$ cat src/rtl/core_switch_ctrl_pkg.sv
// core_switch_ctrl_pkg: state encodings and default timing for the A/B core switch controller
package core_switch_ctrl_pkg;
  typedef enum logic [2:0] {
    ST_INIT  = 3'd0,
    ST_RUN_A = 3'd1,
    ST_RUN_B = 3'd2,
    ST_SW_A  = 3'd3,
    ST_SW_B  = 3'd4,
    ST_FAIL  = 3'd5
  } state_t;
  localparam int DEF_HOLDOFF     = 16;
  localparam int DEF_MIN_DWELL   = 14746;
  localparam int DEF_REVERT_TIME = 147456;
endpackage

$ cat src/rtl/sync2.sv
// sync2: two-flop synchronizer, async active-high reset to 0
module sync2 (
  input  logic clk,
  input  logic rst,
  input  logic d,
  output logic q
);
  logic m;
  always_ff @(posedge clk or posedge rst)
    if (rst) {q, m} <= 2'b00;
    else {q, m} <= {m, d};
endmodule

$ cat src/rtl/core_switch_ctrl.sv
// core_switch_ctrl: break-before-make A/B core ownership with dwell and holdoff timing.
// Define CORE_SWITCH_REVERT_EN for automatic revert from B back to a persistently healthy A.
module core_switch_ctrl
  import core_switch_ctrl_pkg::*;
#(
  parameter int HOLDOFF   = DEF_HOLDOFF,
  parameter int MIN_DWELL = DEF_MIN_DWELL
`ifdef CORE_SWITCH_REVERT_EN
  , parameter int REVERT_TIME = DEF_REVERT_TIME
`endif
) (
  input  logic       clk,
  input  logic       rst,
  input  logic       a_ok,
  input  logic       b_ok,
  input  logic       force_a,
  input  logic       force_b,
  output logic       sel_a,
  output logic       a_en,
  output logic       b_en,
  output logic       fault,
  output logic       switch_pulse,
  output logic [7:0] switch_cnt
);
  localparam int DW = $clog2(MIN_DWELL + 1);
  state_t state, nxt;
  logic [15:0] hold_cnt;
  logic [DW-1:0] dwell;
  logic fa_s, fb_s, fa, fb, dwell_exp, hold_done, revert, done_sw;
  logic n_sel, n_a_en, n_b_en;
  sync2 u_sync_a (.clk(clk), .rst(rst), .d(force_a), .q(fa_s));
  sync2 u_sync_b (.clk(clk), .rst(rst), .d(force_b), .q(fb_s));
  assign fa = fa_s & ~fb_s;
  assign fb = fb_s & ~fa_s;
  assign dwell_exp = dwell == DW'(MIN_DWELL);
  assign hold_done = hold_cnt == 16'(HOLDOFF - 1);
`ifdef CORE_SWITCH_REVERT_EN
  localparam int RW = $clog2(REVERT_TIME + 1);
  logic [RW-1:0] rev_cnt;
  assign revert = a_ok && !fa && !fb && rev_cnt == RW'(REVERT_TIME - 1);
  always_ff @(posedge clk or posedge rst)
    if (rst) rev_cnt <= '0;
    else rev_cnt <= (state == ST_RUN_B && nxt == ST_RUN_B && a_ok) ? rev_cnt + RW'(1) : '0;
`else
  assign revert = 1'b0;
`endif
  always_comb begin
    nxt = state;
    case (state)
      ST_INIT:  nxt = a_ok ? ST_RUN_A : b_ok ? ST_RUN_B : ST_FAIL;
      ST_RUN_A: nxt = (fb || (!a_ok && b_ok && dwell_exp)) ? ST_SW_B :
                      (!a_ok && !b_ok) ? ST_FAIL : ST_RUN_A;
      ST_RUN_B: nxt = (fa || (!b_ok && a_ok && dwell_exp)) ? ST_SW_A :
                      (!a_ok && !b_ok) ? ST_FAIL : revert ? ST_SW_A : ST_RUN_B;
      ST_SW_A:  nxt = hold_done ? ST_RUN_A : ST_SW_A;
      ST_SW_B:  nxt = hold_done ? ST_RUN_B : ST_SW_B;
      ST_FAIL:  nxt = (sel_a ? a_ok : b_ok) ? (sel_a ? ST_RUN_A : ST_RUN_B) :
                      (sel_a ? b_ok : a_ok) ? (sel_a ? ST_SW_B : ST_SW_A) : ST_FAIL;
      default:  nxt = ST_INIT;
    endcase
  end
  // FAIL freezes whatever mux/enable setting was in force when it was entered
  assign n_sel   = (nxt == ST_FAIL) ? sel_a : (nxt inside {ST_INIT, ST_RUN_A, ST_SW_A});
  assign n_a_en  = (nxt == ST_FAIL) ? a_en : (nxt == ST_RUN_A);
  assign n_b_en  = (nxt == ST_FAIL) ? b_en : (nxt == ST_RUN_B);
  assign done_sw = (state == ST_SW_A && nxt == ST_RUN_A) || (state == ST_SW_B && nxt == ST_RUN_B);
  always_ff @(posedge clk or posedge rst)
    if (rst) begin
      state        <= ST_INIT;
      sel_a        <= 1'b1;
      a_en         <= 1'b0;
      b_en         <= 1'b0;
      fault        <= 1'b0;
      switch_pulse <= 1'b0;
      switch_cnt   <= 8'd0;
      hold_cnt     <= 16'd0;
      dwell        <= '0;
    end else begin
      state        <= nxt;
      sel_a        <= n_sel;
      a_en         <= n_a_en;
      b_en         <= n_b_en;
      fault        <= nxt == ST_FAIL;
      switch_pulse <= done_sw;
      switch_cnt   <= (done_sw && switch_cnt != 8'hff) ? switch_cnt + 8'd1 : switch_cnt;
      hold_cnt     <= (nxt == state && (state == ST_SW_A || state == ST_SW_B)) ? hold_cnt + 16'd1 : 16'd0;
      dwell        <= (nxt != state) ? '0 : dwell_exp ? dwell : dwell + DW'(1);
    end
endmodule
$ cat config.mk
export PLATFORM = asap7
export DESIGN_NAME = core_switch_ctrl
export DESIGN_NICKNAME = d
export VERILOG_FILES = /design/src/rtl/core_switch_ctrl_pkg.sv /design/src/rtl/sync2.sv /design/src/rtl/core_switch_ctrl.sv
export SDC_FILE = /design/constraint.sdc
export NUM_CORES = 1
export LEC_CHECK = 0
export ABC_AREA = 1
export BUFFER_PORTS_ARGS = -buffer_cell BUFx2_ASAP7_75t_R
export CORE_MARGIN = 1
export CORE_UTILIZATION = 57
export CORNER = TC
export DETAILED_ROUTE_END_ITERATION = 7
export PLACE_DENSITY = 0.74
export SLEW_MARGIN = 0
export SYNTH_ARGS = -nofsm -noshare
export SYNTH_HDL_FRONTEND = slang
export SYNTH_HIERARCHICAL = 1
export SYNTH_MINIMUM_KEEP_SIZE = 0
export SYNTH_SLANG_ARGS = --single-unit
$ cat constraint.sdc
# times in ps, capacitances in fF
create_clock -name clk -period 420 [get_ports clk]
set_input_delay 21 -clock clk [delete_from_list [all_inputs] [get_ports clk]]
set_output_delay 21 -clock clk [all_outputs]
set_load 2 [all_outputs]
$ cat asap7_excerpts/config.mk
# From asap7/config.mk (excerpt)
# A value set with ?= is a default, which the design's own settings replace.
export DONT_USE_CELLS          = *x1p*_ASAP7* *xp*_ASAP7*
export DONT_USE_CELLS          += SDF* ICG*
export MIN_ROUTING_LAYER       ?= M2
export MIN_CLK_ROUTING_LAYER   ?= M4
export MAX_ROUTING_LAYER       ?= M7
$ cat asap7_excerpts/tech.lef
# From asap7/lef/asap7_tech_1x_201209.lef (excerpt)
LAYER M2
  TYPE ROUTING ;
  DIRECTION HORIZONTAL ;
  WIDTH 0.018 ;
  PITCH 0.045 0.036 ;
END M2
LAYER M3
  TYPE ROUTING ;
  DIRECTION VERTICAL ;
  PITCH 0.036 ;
  WIDTH 0.018 ;
END M3
LAYER M4
  TYPE ROUTING ;
  DIRECTION HORIZONTAL ;
  PITCH 0.048 ;
  WIDTH 0.024 ;
END M4
LAYER M5
  TYPE ROUTING ;
  DIRECTION VERTICAL ;
  PITCH 0.048 ;
  WIDTH 0.024 ;
END M5
LAYER M6
  TYPE ROUTING ;
  DIRECTION HORIZONTAL ;
  PITCH 0.064 ;
  WIDTH 0.032 ;
END M6
LAYER M7
  TYPE ROUTING ;
  DIRECTION VERTICAL ;
  PITCH 0.064 ;
  WIDTH 0.032 ;
  TYPE ROUTING ;
  DIRECTION VERTICAL ;
END M7
# From asap7/lef/asap7sc7p5t_28_R_1x_220121a.lef (excerpt)
SITE asap7sc7p5t
  CLASS CORE ;
  SIZE 0.054 BY 0.270 ;
END asap7sc7p5t
$ cat asap7_excerpts/setRC.tcl
# From asap7/setRC.tcl (excerpt)
# Resistance in kohm and capacitance in fF, per um of wire. Final timing uses extracted values instead.
set_layer_rc -layer M2 -resistance 4.62311E-02 -capacitance 1.84542E-01
set_layer_rc -layer M3 -resistance 3.63251E-02 -capacitance 1.53955E-01
set_layer_rc -layer M4 -resistance 2.03083E-02 -capacitance 1.89434E-01
set_layer_rc -layer M5 -resistance 1.93005E-02 -capacitance 1.71593E-01
set_layer_rc -layer M6 -resistance 1.18619E-02 -capacitance 1.76146E-01
set_layer_rc -layer M7 -resistance 1.25311E-02 -capacitance 1.47030E-01
set_wire_rc -signal -resistance 3.23151E-02 -capacitance 1.73323E-01
set_wire_rc -clock -resistance 5.13971E-02 -capacitance 1.44549E-01
$ cat asap7_excerpts/cells.lib
/* An excerpt, not the whole library; the values are those that the flow read. It holds, for a
   selection of cell families, the type with the most instances after synthesis of the first run. It
   also covers part of the worst setup path after layout of the first run. Delay tables are given
   for some arcs of that path. All files have the units and conditions of the first. Everything else
   is left out. */
/* asap7/lib/NLDM/asap7sc7p5t_INVBUF_RVT_TT_nldm_220122.lib.gz */
library (asap7sc7p5t_INVBUF_RVT_TT_nldm_211120) {
  delay_model : table_lookup;
  capacitive_load_unit (1,ff);
  leakage_power_unit : "1pW";
  time_unit : "1ps";
  voltage_unit : "1V";
  nom_temperature : 25;
  nom_voltage : 0.7;
  operating_conditions (PVT_0P7V_25C) {
    process : 1;
    temperature : 25;
    voltage : 0.7;
  }
  lu_table_template (delay_template_7x7_x1) {
    variable_1 : input_net_transition;
    variable_2 : total_output_net_capacitance;
  }
  cell (INVx1_ASAP7_75t_R) {
    area : 0.04374;
    leakage_power () {
      value : 51.1588;
    }
    pin (Y) {
      direction : output;
      function : "!A";
    }
    pin (A) {
      direction : input;
      capacitance : 0.619928;
    }
  }
  cell (INVx2_ASAP7_75t_R) {
    area : 0.05832;
    pin (Y) {
      direction : output;
      function : "!A";
      timing () {
        related_pin : "A";
        timing_sense : negative_unate;
        timing_type : combinational;
        cell_rise (delay_template_7x7_x1) {
          index_1 ("5, 10, 20, 40, 80, 160, 320");
          index_2 ("1.44, 2.88, 5.76, 11.52, 23.04, 46.08, 92.16");
          values ( \
            "6.49347, 9.41474, 15.2047, 26.5584, 49.3146, 94.8683, 185.85", \
            "8.27935, 11.1874, 16.9408, 28.3718, 51.0889, 96.5722, 187.521", \
            "11.0707, 14.8192, 20.7805, 32.1129, 54.7735, 100.292, 191.147", \
            "14.8689, 20.0835, 27.8112, 39.6002, 62.1793, 107.58, 198.812", \
            "20.0249, 27.2426, 38.1003, 53.869, 77.4781, 122.866, 213.88", \
            "27.0267, 36.9854, 52.263, 74.0819, 105.708, 153.744, 243.782", \
            "36.7686, 50.5268, 71.2707, 101.886, 145.512, 209.626, 305.512" \
          );
        }
      }
    }
    pin (A) {
      direction : input;
      capacitance : 1.19281;
    }
  }
}
/* asap7/lib/NLDM/asap7sc7p5t_SEQ_RVT_TT_nldm_220123.lib */
library (asap7sc7p5t_SEQ_RVT_TT_nldm_220123) {
  cell (DFFASRHQNx1_ASAP7_75t_R) {
    area : 0.37908;
    leakage_power () {
      value : 288.555;
    }
    pin (QN) {
      direction : output;
      function : "IQN";
    }
    pin (CLK) {
      direction : input;
      capacitance : 0.462899;
    }
    pin (D) {
      direction : input;
      capacitance : 0.561679;
    }
    pin (RESETN) {
      direction : input;
      capacitance : 0.73979;
    }
    pin (SETN) {
      direction : input;
      capacitance : 1.07945;
    }
    ff (IQN,IQNN) {
      clear : "!SETN";
      clocked_on : "CLK";
      next_state : "!D";
      preset : "!RESETN";
    }
  }
}
/* asap7/lib/NLDM/asap7sc7p5t_SIMPLE_RVT_TT_nldm_211120.lib.gz */
library (asap7sc7p5t_SIMPLE_RVT_TT_nldm_211120) {
  lu_table_template (delay_template_7x7_x1) {
    variable_1 : input_net_transition;
    variable_2 : total_output_net_capacitance;
  }
  cell (AND3x1_ASAP7_75t_R) {
    area : 0.08748;
    pin (Y) {
      direction : output;
      function : "(A * B * C)";
      timing () {
        related_pin : "B";
        timing_sense : positive_unate;
        timing_type : combinational;
        cell_rise (delay_template_7x7_x1) {
          index_1 ("5, 10, 20, 40, 80, 160, 320");
          index_2 ("0.72, 1.44, 2.88, 5.76, 11.52, 23.04, 46.08");
          values ( \
            "22.9573, 26.7061, 33.1734, 44.982, 67.8443, 113.285, 204.001", \
            "24.1001, 27.8392, 34.2918, 46.1185, 68.9829, 114.424, 205.138", \
            "26.3619, 30.0796, 36.5231, 48.3377, 71.2109, 116.645, 207.375", \
            "30.2558, 34.1009, 40.6426, 52.5282, 75.4107, 120.863, 211.598", \
            "36.0929, 39.9638, 46.6283, 58.6928, 81.8073, 127.282, 218.033", \
            "44.0733, 48.1499, 54.9234, 67.0659, 90.2441, 136.11, 226.82", \
            "55.2132, 59.7234, 66.812, 79.244, 102.313, 148.075, 239.221" \
          );
        }
      }
    }
    pin (A) {
      direction : input;
      capacitance : 0.589755;
    }
    pin (B) {
      direction : input;
      capacitance : 0.553015;
    }
    pin (C) {
      direction : input;
      capacitance : 0.55229;
    }
  }
  cell (NAND3x2_ASAP7_75t_R) {
    area : 0.2916;
    pin (Y) {
      direction : output;
      function : "(!A) + (!B) + (!C)";
      timing () {
        related_pin : "B";
        timing_sense : negative_unate;
        timing_type : combinational;
        cell_fall (delay_template_7x7_x1) {
          index_1 ("5, 10, 20, 40, 80, 160, 320");
          index_2 ("1.44, 2.88, 5.76, 11.52, 23.04, 46.08, 92.16");
          values ( \
            "8.73378, 10.8104, 14.8955, 22.9978, 39.1516, 71.4343, 135.961", \
            "10.0834, 12.1917, 16.2927, 24.4053, 40.576, 72.8386, 137.39", \
            "11.9603, 14.4109, 18.7727, 26.9003, 43.0798, 75.3674, 139.91", \
            "14.5664, 17.5702, 22.6957, 31.7362, 48.0596, 80.3876, 144.788", \
            "17.6398, 21.7281, 28.4051, 39.271, 57.4048, 90.0828, 154.375", \
            "20.0326, 25.7952, 35.0435, 49.735, 72.2032, 108.975, 174.298", \
            "19.608, 27.7863, 41.0324, 61.2643, 91.8856, 137.611, 212.315" \
          );
        }
      }
    }
    pin (A) {
      direction : input;
      capacitance : 2.64384;
    }
    pin (B) {
      direction : input;
      capacitance : 2.58437;
    }
    pin (C) {
      direction : input;
      capacitance : 2.38467;
    }
  }
  cell (NOR2x1_ASAP7_75t_R) {
    area : 0.08748;
    leakage_power () {
      value : 82.0628;
    }
    pin (Y) {
      direction : output;
      function : "(!A * !B)";
    }
    pin (A) {
      direction : input;
      capacitance : 1.00136;
    }
    pin (B) {
      direction : input;
      capacitance : 1.01718;
    }
  }
}
# [The excerpt's cells in the synthesized netlist of the first run]
[synth_cell_usage] cell="DFFASRHQNx1" n=50 total_area_um2=18.954
[synth_cell_usage] cell="INVx1" n=39 total_area_um2=1.706
[synth_cell_usage] cell="NOR2x1" n=35 total_area_um2=3.062
[synth_cell_usage] cell="AND3x1" n=20 total_area_um2=1.750
[synth_cell_usage] cell="INVx2" n=6 total_area_um2=0.350
[synth_cell_usage] cell="NAND3x2" n=1 total_area_um2=0.292
[synth_cell_usage] cell="other types (22)" n=158 total_area_um2=18.619
[synth_cell_usage] cell="total" n=309 total_area_um2=44.731

# [Worst setup path after layout of the first run, arc by arc]
# Loads are pin plus wire capacitance. Wire resistance can move a delay away from a plain table lookup.
[layout_path_start] kind="flip-flop to flip-flop" launch_clk_at_ps=56.6
[layout_arcs] cell="DFFASRHQNx1" pins="CLK to QN" edges="rise to rise" wire_delay_in_ps=0.0 input_slew_ps=45.8 load_cap_fF=4.16 arc_delay_ps=82.9
[layout_arcs] cell="INVx3" pins="A to Y" edges="rise to fall" wire_delay_in_ps=0.3 input_slew_ps=51.7 load_cap_fF=4.25 arc_delay_ps=18.6
[layout_arcs] cell="NAND2x2" pins="B to Y" edges="fall to rise" wire_delay_in_ps=0.4 input_slew_ps=22.3 load_cap_fF=2.35 arc_delay_ps=16.2
[layout_arcs] cell="NOR2x1" pins="B to Y" edges="rise to fall" wire_delay_in_ps=0.2 input_slew_ps=26.1 load_cap_fF=2.63 arc_delay_ps=20.7
[layout_arcs] cell="INVx2" pins="A to Y" edges="fall to rise" wire_delay_in_ps=0.2 input_slew_ps=33.3 load_cap_fF=3.20 arc_delay_ps=19.0
[layout_arcs] cell="AND3x1" pins="B to Y" edges="rise to rise" wire_delay_in_ps=0.2 input_slew_ps=22.5 load_cap_fF=0.65 arc_delay_ps=26.5
[layout_arcs] cell="AND2x2" pins="B to Y" edges="rise to rise" wire_delay_in_ps=0.1 input_slew_ps=12.1 load_cap_fF=2.08 arc_delay_ps=23.2
[layout_arcs] cell="NAND2x2" pins="B to Y" edges="rise to fall" wire_delay_in_ps=0.2 input_slew_ps=14.7 load_cap_fF=3.47 arc_delay_ps=12.5
[layout_arcs] cell="XOR2x2" pins="A to Y" edges="fall to rise" wire_delay_in_ps=0.2 input_slew_ps=16.8 load_cap_fF=12.09 arc_delay_ps=58.4
[layout_arcs] cell="NAND3x2" pins="B to Y" edges="rise to fall" wire_delay_in_ps=2.0 input_slew_ps=61.7 load_cap_fF=1.29 arc_delay_ps=15.8
[layout_arcs] cell="BUFx6f" pins="A to Y" edges="fall to fall" wire_delay_in_ps=0.1 input_slew_ps=18.7 load_cap_fF=28.91 arc_delay_ps=33.3
[layout_arcs] cell="NOR2x1" pins="B to Y" edges="fall to rise" wire_delay_in_ps=5.1 input_slew_ps=44.7 load_cap_fF=0.80 arc_delay_ps=16.7
[layout_capture] arrival_ps=409.2 t_required_ps=457.9 setup_slack_ps=48.6

==> run_results.csv, run 1 <==
group,metric,value,unit
route,vias,2533,
synthesis,ys_async_sr_fraction,1.00,
floorplan,start_util,0.588,
sta,slew_headroom,0.360,
synthesis,ys_warn_count,34,
clocking,cts_setup_buffers,0,
synthesis,ys_seq_area_frac,0.424,
power_and_ir_drop,power.switching,217,uW
power_and_ir_drop,pwr-share-clk,0.167,
grt,track_usage,0.0678,
placed_design,dpl.hpwl,462,um
clocking,clockBufferDepth,2,
cells_and_area,seq_area,19.0,um2
route,routed_wl,613,um
power_and_ir_drop,p_leak,0.0350,uW
sta,skew,6.43,ps
route,first_pass_iters,3,
sta,period_share,0.884,
clocking,cts_resized,0,
power_and_ir_drop,p_comb_frac,0.524,
min_path,hp-class,"input pin to flop",
grt,grt_pass1_wl,1070,um
synthesis,synth-xor-area-share,0.104,
synthesis,yosys.area.top_type_share,0.424,
setup_path,reg2reg_to,"hold_cnt[0]",
clocking,path_clk_slew,46,ps
synthesis,netlist_instances,309,
floorplan,die_h,10.9,um
floorplan,die_area,118,um2
setup_path,crit_required,458,ps
power_and_ir_drop,power.density,8910,nW/um2
setup_path,endpoint_kind,"flop",
synthesis,synthTopCellsByArea,"DFFASRHQNx1 42%, XOR2x2 7.5%, NOR2x1 6.8%, NAND2x1 6.1%, NOR2x2 5.5%",
route,ant_nets,0,
sta,rsz0062_at_grt,"no",
placed_design,post-place-cells,436,
setup_path,r2r_slack,49,ps
setup_path,startpoint_type,"flop",
sta,setup_slack,48.6,ps
placed_design,pre_cts_ws,53.8,ps
setup_path,critPathLaunch,"state[1]",
sta,period_needed,371,ps
sta,finalHoldViolations,0,
min_path,min_from,"force_b",
synthesis,synth_seq_cells,50,
sta,tightest_slew,205,ps
sta,slew_violations,0,
floorplan,fp.dieW,10.9,um
cells_and_area,n_antenna_cell,0,
route,drc,0,
status,outcome,"finished, final reports clean",
synthesis,synth_compound_area_frac,0.0701,
synthesis,synth_commonest_cells,"50 x DFFASRHQNx1, 39 x INVx1, 35 x NOR2x1, 31 x NAND2x1, 21 x XOR2x2",
grt,overflow,0,
floorplan,core_area,76.0,um2
route,via_per_inst,5.58,
clocking,clockRootBuffer,"BUFx2",
cells_and_area,fin_area,51.2,um2
min_path,min_path_cells,4,
clocking,cts_sinks,50,
min_path,min_to,"u_sync_b/m",
cells_and_area,nFillCells,422,
power_and_ir_drop,peakVddDrop,3750,uV
clocking,cts_tree,"built",
route,wire_per_inst,1.35,um
cells_and_area,post-route-util,0.674,
setup_path,path_buf_inv,3,
clocking,htreeDepth,2,
setup_path,worst_path_largest_cell_delay,83,ps
setup_path,crit_arrival,409,ps
placed_design,gp_routability_congestion,0.544,
synthesis,syn_avg_cell_area,0.145,um2
cells_and_area,drive_gt1_frac,0.326,
synthesis,synthSimpleGateAreaFrac,0.329,
cells_and_area,nets,395,
run,drv_cap,0,
floorplan,io_pins,19,
sta,max_freq,2690,MHz
power_and_ir_drop,power_frac_seq,0.310,
placed_design,portBuffers,18,
clocking,cts_buffers,5,
power_and_ir_drop,internal_power,239,uW
grt,grt_max_degree,47,
cells_and_area,multi_input_area,22.5,um2
setup_path,cp_top_family,"simple AND/OR/NAND/NOR gates",
synthesis,synthAdderAreaFrac,0,
sta,setup-violations-final,0,
power_and_ir_drop,swShare,0.476,
synthesis,yosys_most_used_dff,"DFFASRHQNx1",
placed_design,post_dp_cell_area,49.7,um2
setup_path,crit_chain,"INVx3, NAND2x2, NOR2x1, INVx2, AND3x1, AND2x2, NAND2x2, XOR2x2, NAND3x2, BUFx6f, NOR2x1",
clocking,clk_latency,57,ps
floorplan,rows,32,
synthesis,synth.cell_area,44.7,um2
sta,fin_setup_tns,0,ps
cells_and_area,fin_cells,454,
cells_and_area,area_delta_synth_final,14.6,%
synthesis,synth_comb_area_leader,"simple AND/OR/NAND/NOR gates",
synthesis,synth.most_common_cell,"DFFASRHQNx1",
setup_path,critical_path_class,"flop to flop",
setup_path,reg2reg_depth,11,
grt,grt_pass1_vias,2481,
route,drtIter0Drc,40,
synthesis,synth_cell_type_count,28,
setup_path,slowest_stage,"DFFASRHQNx1",
setup_path,rr_startpoint,"state[1]",
setup_path,crit_path_max_fanout,16,
clocking,cts_hold_buf,10,
synthesis,yosys.area.top_type,"DFFASRHQNx1",
-- sequential cells by signal, indices dropped and copies added (netlist names) --
register,flops
hold_cnt,16
dwell,14
switch_cnt,8
state,3
a_en,1
b_en,1
fault,1
sel_a,1
switch_pulse,1
u_sync_a/m,1
u_sync_a/q,1
u_sync_b/m,1
u_sync_b/q,1
-- power by group through the flow --
stage               logic [uW]  clock network [uW]  registers (uW)
floorplan                  220                   0             143
global placement           236                   0             145
detailed placement         239                   0             145
CTS                        241                77.9             141
global route               253                82.0             143
finish                     239                76.1             141
-- layout make-up --
type / count / share of cell area
multi-input combinational: 199 / 0.439
sequential: 50 / 0.370
inverter: 54 / 0.0532
timing repair buffer: 29 / 0.0427
tie: 50 / 0.0427
tap: 64 / 0.0364
clock buffer: 7 / 0.0145
clock inverter: 1 / 0.00171
-- tightest hold or removal path: cells and delay by family --
kind,cells,cell delay (ps)
buf+inv,4,66
-- through the flow --
stage / hold WS (ps) / total power, uW
2_1_floorplan: 2.82 / 364
3_3_place_gp: 26.5 / 381
3_5_place_dp: 26.8 / 384
4_1_cts: 3.88 / 461
5_1_grt: 3.67 / 477
6_report: 7.29 / 457
-- kinds of logic after synthesis --
group / count (synthesis)
xor+xnor: 29
flops: 50
compound gates: 30
buf+inv: 57
other cells: 3
simple gates: 140
-- metal layers --
layer / routed length (um) / track usage
M4: 29 / 0.0181
M7: 0 / 0
M6: 0 / 0
M2: 239 / 0.150
M5: 11 / 0.0153
M3: 332 / 0.145
-- placed cells by master (no fill, tap or decap), types with 6 or more instances in the layout --
cell	Yosys	layout
NOR2x2	17	17
NOR2x1	35	35
INVx1	39	38
NAND2x2	7	7
AND2x2	10	10
INVx2	6	7
NAND2x1	31	31
AO21x1	10	10
AND3x1	20	20
XOR2x2	21	21
OAI21x1	7	7
INVx3	9	9
DFFASRHQNx1	50	50
BUFx2	0	33
XNOR2x2	8	8
OA21x2	6	6
NAND3x1	7	7
TIEHIx1	3	50
-- worst max-delay path by stage --
stage,end,cells past startpoint
final,hold_cnt[0],11
after global placement,hold_cnt[0],11
after CTS,hold_cnt[0],11
after global routing,hold_cnt[0],11
after floorplan,hold_cnt[13],11
after detailed placement,hold_cnt[0],11
No activity file was read; power rests on OpenSTA's default activity.
==> run 2, diff against run 1 <==
RECOVER_POWER = 50   (was default)
==> run 2 against run 1 <==
  * The run now ends with max-slew violations unresolved
  * Total power about the same
  * Worst setup slack barely moved
  * Flip-flop and latch count is the same
  * Maximum frequency stayed put
  * Clock skew is the same
  * Wire length stayed put
  * Hold slack barely moved
==> run_results.csv, run 2 (same netlist as run 1, synthesis figures left out) <==
group,metric,value,unit
status,outcome,"finished with violations",
status,violations,"max-slew violations",
setup_path,endpoint_kind,"flop",
min_path,hp-class,"input pin to flop",
run,drv_cap,0,
cells_and_area,nets,395,
cells_and_area,area_delta_synth_final,14.5,%
grt,track_usage,0.0678,
floorplan,start_util,0.588,
grt,grt_max_degree,47,
clocking,cts_buffers,5,
clocking,htreeDepth,2,
power_and_ir_drop,internal_power,239,uW
route,wl_m3,332,um
floorplan,io_pins,19,
clocking,cts_resized,0,
cells_and_area,fin_cells,454,
cells_and_area,layout_common_cells,"50 x DFFASRHQNx1, 50 x TIEHIx1, 40 x INVx1",
route,ant_nets,0,
sta,slew_violations,47,
route,vias,2534,
route,wire_per_inst,1.35,um
sta,fin_setup_tns,0,ps
setup_path,critical_path_class,"flop to flop",
route,first_pass_iters,3,
sta,setup-violations-final,0,
route,drc,0,
setup_path,crit_arrival,409,ps
floorplan,rows,32,
cells_and_area,nFillCells,424,
placed_design,portBuffers,18,
floorplan,die_area,118,um2
sta,tightest_slew,394,ps
floorplan,die_h,10.9,um
route,routed_wl,613,um
power_and_ir_drop,p_leak,0.0350,uW
sta,slew_headroom,-0.232,
clocking,path_clk_slew,46,ps
sta,skew,6.43,ps
clocking,cts_sinks,50,
placed_design,post-place-cells,436,
power_and_ir_drop,power_frac_seq,0.310,
setup_path,crit_required,458,ps
power_and_ir_drop,p_comb_frac,0.524,
cells_and_area,reg_top3,"hold_cnt (16), dwell (14), switch_cnt (8)",
sta,period_needed,371,ps
route,via_per_inst,5.58,
clocking,clockBufferDepth,2,
grt,grt_pass1_vias,2481,
clocking,clockRootBuffer,"BUFx2",
sta,rsz0062_at_grt,"no",
floorplan,core_area,76.0,um2
power_and_ir_drop,swShare,0.476,
sta,period_share,0.884,
setup_path,crit_path_max_fanout,16,
grt,grt_pass1_wl,1070,um
cells_and_area,drive_gt1_frac,0.321,
placed_design,gp_routability_congestion,0.544,
power_and_ir_drop,power.switching,217,uW
sta,finalHoldWorstSlack,7.29,ps
clocking,clk_latency,57,ps
setup_path,startpoint_type,"flop",
power_and_ir_drop,power.density,8920,nW/um2
route,wl_m4,30,um
sta,max_freq,2690,MHz
power_and_ir_drop,peakVddDrop,3750,uV
clocking,cts_tree,"built",
floorplan,fp.dieW,10.9,um
sta,finalHoldViolations,0,
cells_and_area,top_register,"hold_cnt",
cells_and_area,n_antenna_cell,0,
route,wl_m2,238,um
route,drtIter0Drc,40,
placed_design,dpl.hpwl,462,um
power_and_ir_drop,pwr-share-clk,0.167,
cells_and_area,largest_register_ffs,16,
grt,overflow,0,
run 2: cell types whose count changed in the layout (fill, tap and decap cells not counted):
| cell | change |
|---|---|
| INVx3 | -1 |
| INVx2 | -1 |
| INVx1 | +2 |
run 2: critical path: stages, from the launching register on:
cell and delay, ps:
DFFASRHQNx1 83, INVx3 19, NAND2x2 16, NOR2x1 21, INVx2 19, AND3x1 26, AND2x2 23, NAND2x2 13
XOR2x2 58, NAND3x2 16, BUFx6f 33, NOR2x1 17
run 2: metal layers:
metal  up-vias  global-route usage  share of wire
M6           0                   0              0
M3          71               0.145           0.54
M7           -                   0              0
M4          16              0.0181          0.049
M2        1401               0.150           0.39
M1        1046                   -              -
M5           0              0.0153          0.018
run 2: repair_timing:
item / 4_1_cts / 5_1_grt
setup buffers: 0 / 0
hold buffers: 10 / 0
hold endpoints to repair: 6 / 0
run 2: final timing paths:
| check | from | to | slack [ps] | cells past startpoint |
|---|---|---|---|---|
| max | state[1] | hold_cnt[0] | 49 | 11 |
| min | force_b | u_sync_b/m | 7 | 4 |
| max reg2reg | state[1] | hold_cnt[0] | 49 | 11 |
| min reg2reg | u_sync_b/m | u_sync_b/q | 50 | 1 |
| max in group asynchronous | rst | sel_a | 193 | 4 |
| min in group asynchronous | rst | u_sync_b/m | 13 | 5 |
run 2: layout make-up:
cell class              instances  area [um2]  area share
flip-flops and latches         50        19.0       0.370
well taps                      64        1.87      0.0364
multi-input cells             199        22.5       0.439
tie cells                      50        2.19      0.0427
inverters                      54        2.68      0.0524
clock buffers                   7       0.744      0.0145
repair buffers                 29        2.19      0.0427
clock inverters                 1      0.0875     0.00171
run 2: power groups by stage:
stage          clock network (uW)  registers (uW)  logic, uW
2_1_floorplan                   0             143        220
3_3_place_gp                    0             145        236
3_5_place_dp                    0             145        239
4_1_cts                      77.9             141        241
5_1_grt                      82.0             143        252
6_report                     76.1             141        239
run 2: metrics by stage:
stage	worst slack, ps	area, um2	utilization	total power, uW
2_1_floorplan	91.4	46.8	-	364
3_3_place_gp	59.5	49.7	0.653	381
3_5_place_dp	53.8	49.7	0.653	384
4_1_cts	47.7	51.2	0.674	461
5_1_grt	33.9	51.2	0.673	477
6_report	48.6	51.2	0.673	457
==> run 3, diff against run 2 <==
CORE_ASPECT_RATIO = 0.9   (was default)
GPL_TIMING_DRIVEN = 0   (was default)
==> run 3 against run 2 <==
  * The run now ends clean
  * Total power increased by 0.35%
  * Largest power group unchanged
  * Critical endpoint is now hold_cnt[14]
  * Largest cell class unchanged
  * Hold slack worse by 1.5 ps
  * Clock skew rose by 1.4 ps
  * Final cell count shrank 0.22%
  * Critical path type unchanged
==> run_results.csv, run 3 (same netlist as run 1, synthesis figures left out) <==
group,metric,value,unit
grt,grt_pass1_wl,1080,um
cells_and_area,n_antenna_cell,0,
route,wire_per_inst,1.34,um
route,first_pass_iters,4,
floorplan,fp.dieW,11.3,um
sta,finalHoldWorstSlack,5.78,ps
floorplan,die_area,118,um2
cells_and_area,nets,398,
cells_and_area,fin_cells,453,
floorplan,start_util,0.595,
setup_path,crit_path_max_fanout,10,
cells_and_area,multi_input_area,22.5,um2
route,routed_wl,608,um
clocking,cts_buffers,5,
sta,tightest_slew,189,ps
floorplan,core_area,75.2,um2
clocking,cts_resized,0,
floorplan,die_h,10.4,um
sta,slew_headroom,0.409,
sta,setup-violations-final,0,
sta,rsz0062_at_grt,"no",
setup_path,crit_required,460,ps
sta,skew,7.84,ps
route,ant_nets,0,
setup_path,critical_path_class,"flop to flop",
sta,finalHoldViolations,0,
clocking,htreeDepth,2,
placed_design,pre_cts_ws,63.6,ps
sta,max_freq,2740,MHz
cells_and_area,top_register,"hold_cnt",
setup_path,startpoint_type,"flop",
route,vias,2609,
grt,track_usage,0.0697,
sta,period_share,0.868,
grt,overflow,0,
placed_design,dpl.hpwl,478,um
route,wl_m2,247,um
sta,slew_violations,0,
cells_and_area,reg_top3,"hold_cnt (16), dwell (14), switch_cnt (8)",
route,wl_m4,39,um
clocking,clockRootBuffer,"BUFx2",
floorplan,io_pins,19,
clocking,cts_hold_buf,10,
clocking,clk_latency,59,ps
clocking,clockBufferDepth,2,
placed_design,post-place-cells,435,
route,via_per_inst,5.76,
clocking,cts_sinks,50,
run,drv_cap,0,
setup_path,crit_arrival,404,ps
status,outcome,"finished, final reports clean",
power_and_ir_drop,power.density,8950,nW/um2
grt,grt_max_degree,27,
placed_design,gp_routability_congestion,0.511,
clocking,path_clk_slew,47,ps
setup_path,crit_chain,"NAND2x1, NOR2x1, AOI21x1, NAND2x1, NOR2x1, OAI21x1, XOR2x2, NOR2x2, NAND3x2, BUFx12f, NOR2x2",
sta,fin_setup_tns,0,ps
sta,setup_slack,55.4,ps
floorplan,rows,30,
min_path,hp-class,"input pin to flop",
cells_and_area,drive_gt1_frac,0.326,
sta,period_needed,365,ps
clocking,cts_tree,"built",
placed_design,portBuffers,18,
cells_and_area,nFillCells,429,
power_and_ir_drop,p_leak,0.0352,uW
route,drtIter0Drc,87,
grt,grt_pass1_vias,2487,
route,wl_m3,309,um
power_and_ir_drop,peakVddDrop,2370,uV
clocking,cts_setup_buffers,0,
setup_path,endpoint_kind,"flop",
setup_path,slowest_stage,"DFFASRHQNx1",
cells_and_area,seq_area,19.0,um2
cells_and_area,layout_common_cells,"50 x DFFASRHQNx1, 50 x TIEHIx1, 40 x INVx1",
cells_and_area,area_delta_synth_final,14.5,%
route,drc,0,
cells_and_area,largest_register_ffs,16,
setup_path,worst_path_largest_cell_delay,86,ps
==> run 3: final cells by class <==
type,instances,share of cell area
multi-input cells,199,0.439
flip-flops and latches,50,0.370
inverters,54,0.0524
tie cells,50,0.0427
repair buffers,29,0.0413
well taps,60,0.0342
clock buffers,6,0.00854
plain buffers,3,0.00854
clock inverters,2,0.00313
==> run 3: final timing paths <==
path / from / end / slack (ps) / cells past startpoint
max in group asynchronous: rst / hold_cnt[15] / 246 / 5
min reg2reg: u_sync_a/m / u_sync_a/q / 41 / 1
max: state[2] / hold_cnt[14] / 55 / 11
max reg2reg: state[2] / hold_cnt[14] / 55 / 11
min: force_b / u_sync_b/m / 6 / 4
min in group asynchronous: rst / u_sync_a/q / 9 / 5
==> run 3: critical path, delay by kind of cell, from the launching register on <==
family | cells | cell delay (ps)
compound gates | 2 | 37
xor+xnor | 1 | 36
buf+inv | 1 | 32
flops | 1 | 86
simple gates | 7 | 148
==> run 3: routing by layer <==
| layer | vias to the layer above | part of all wire | track usage |
|---|---|---|---|
| M1 | 1052 | - | - |
| M2 | 1459 | 0.41 | 0.171 |
| M3 | 85 | 0.51 | 0.136 |
| M4 | 13 | 0.064 | 0.0188 |
| M5 | 0 | 0.020 | 0.0173 |
| M6 | 0 | 0 | 0 |
| M7 | - | 0 | 0 |
==> run 3: stage by stage <==
stage / util / power (uW) / instance area (um2)
6_report: 0.681 / 458 / 51.2
5_1_grt: 0.681 / 478 / 51.2
3_5_place_dp: 0.667 / 401 / 50.2
4_1_cts: 0.685 / 463 / 51.5
2_1_floorplan: - / 364 / 46.8
3_3_place_gp: 0.663 / 398 / 49.8
==> run 3: report_power, final <==
group	internal, uW	switching, uW
registers	121	20.4
clock network	16.7	44.6
logic	98.3	157
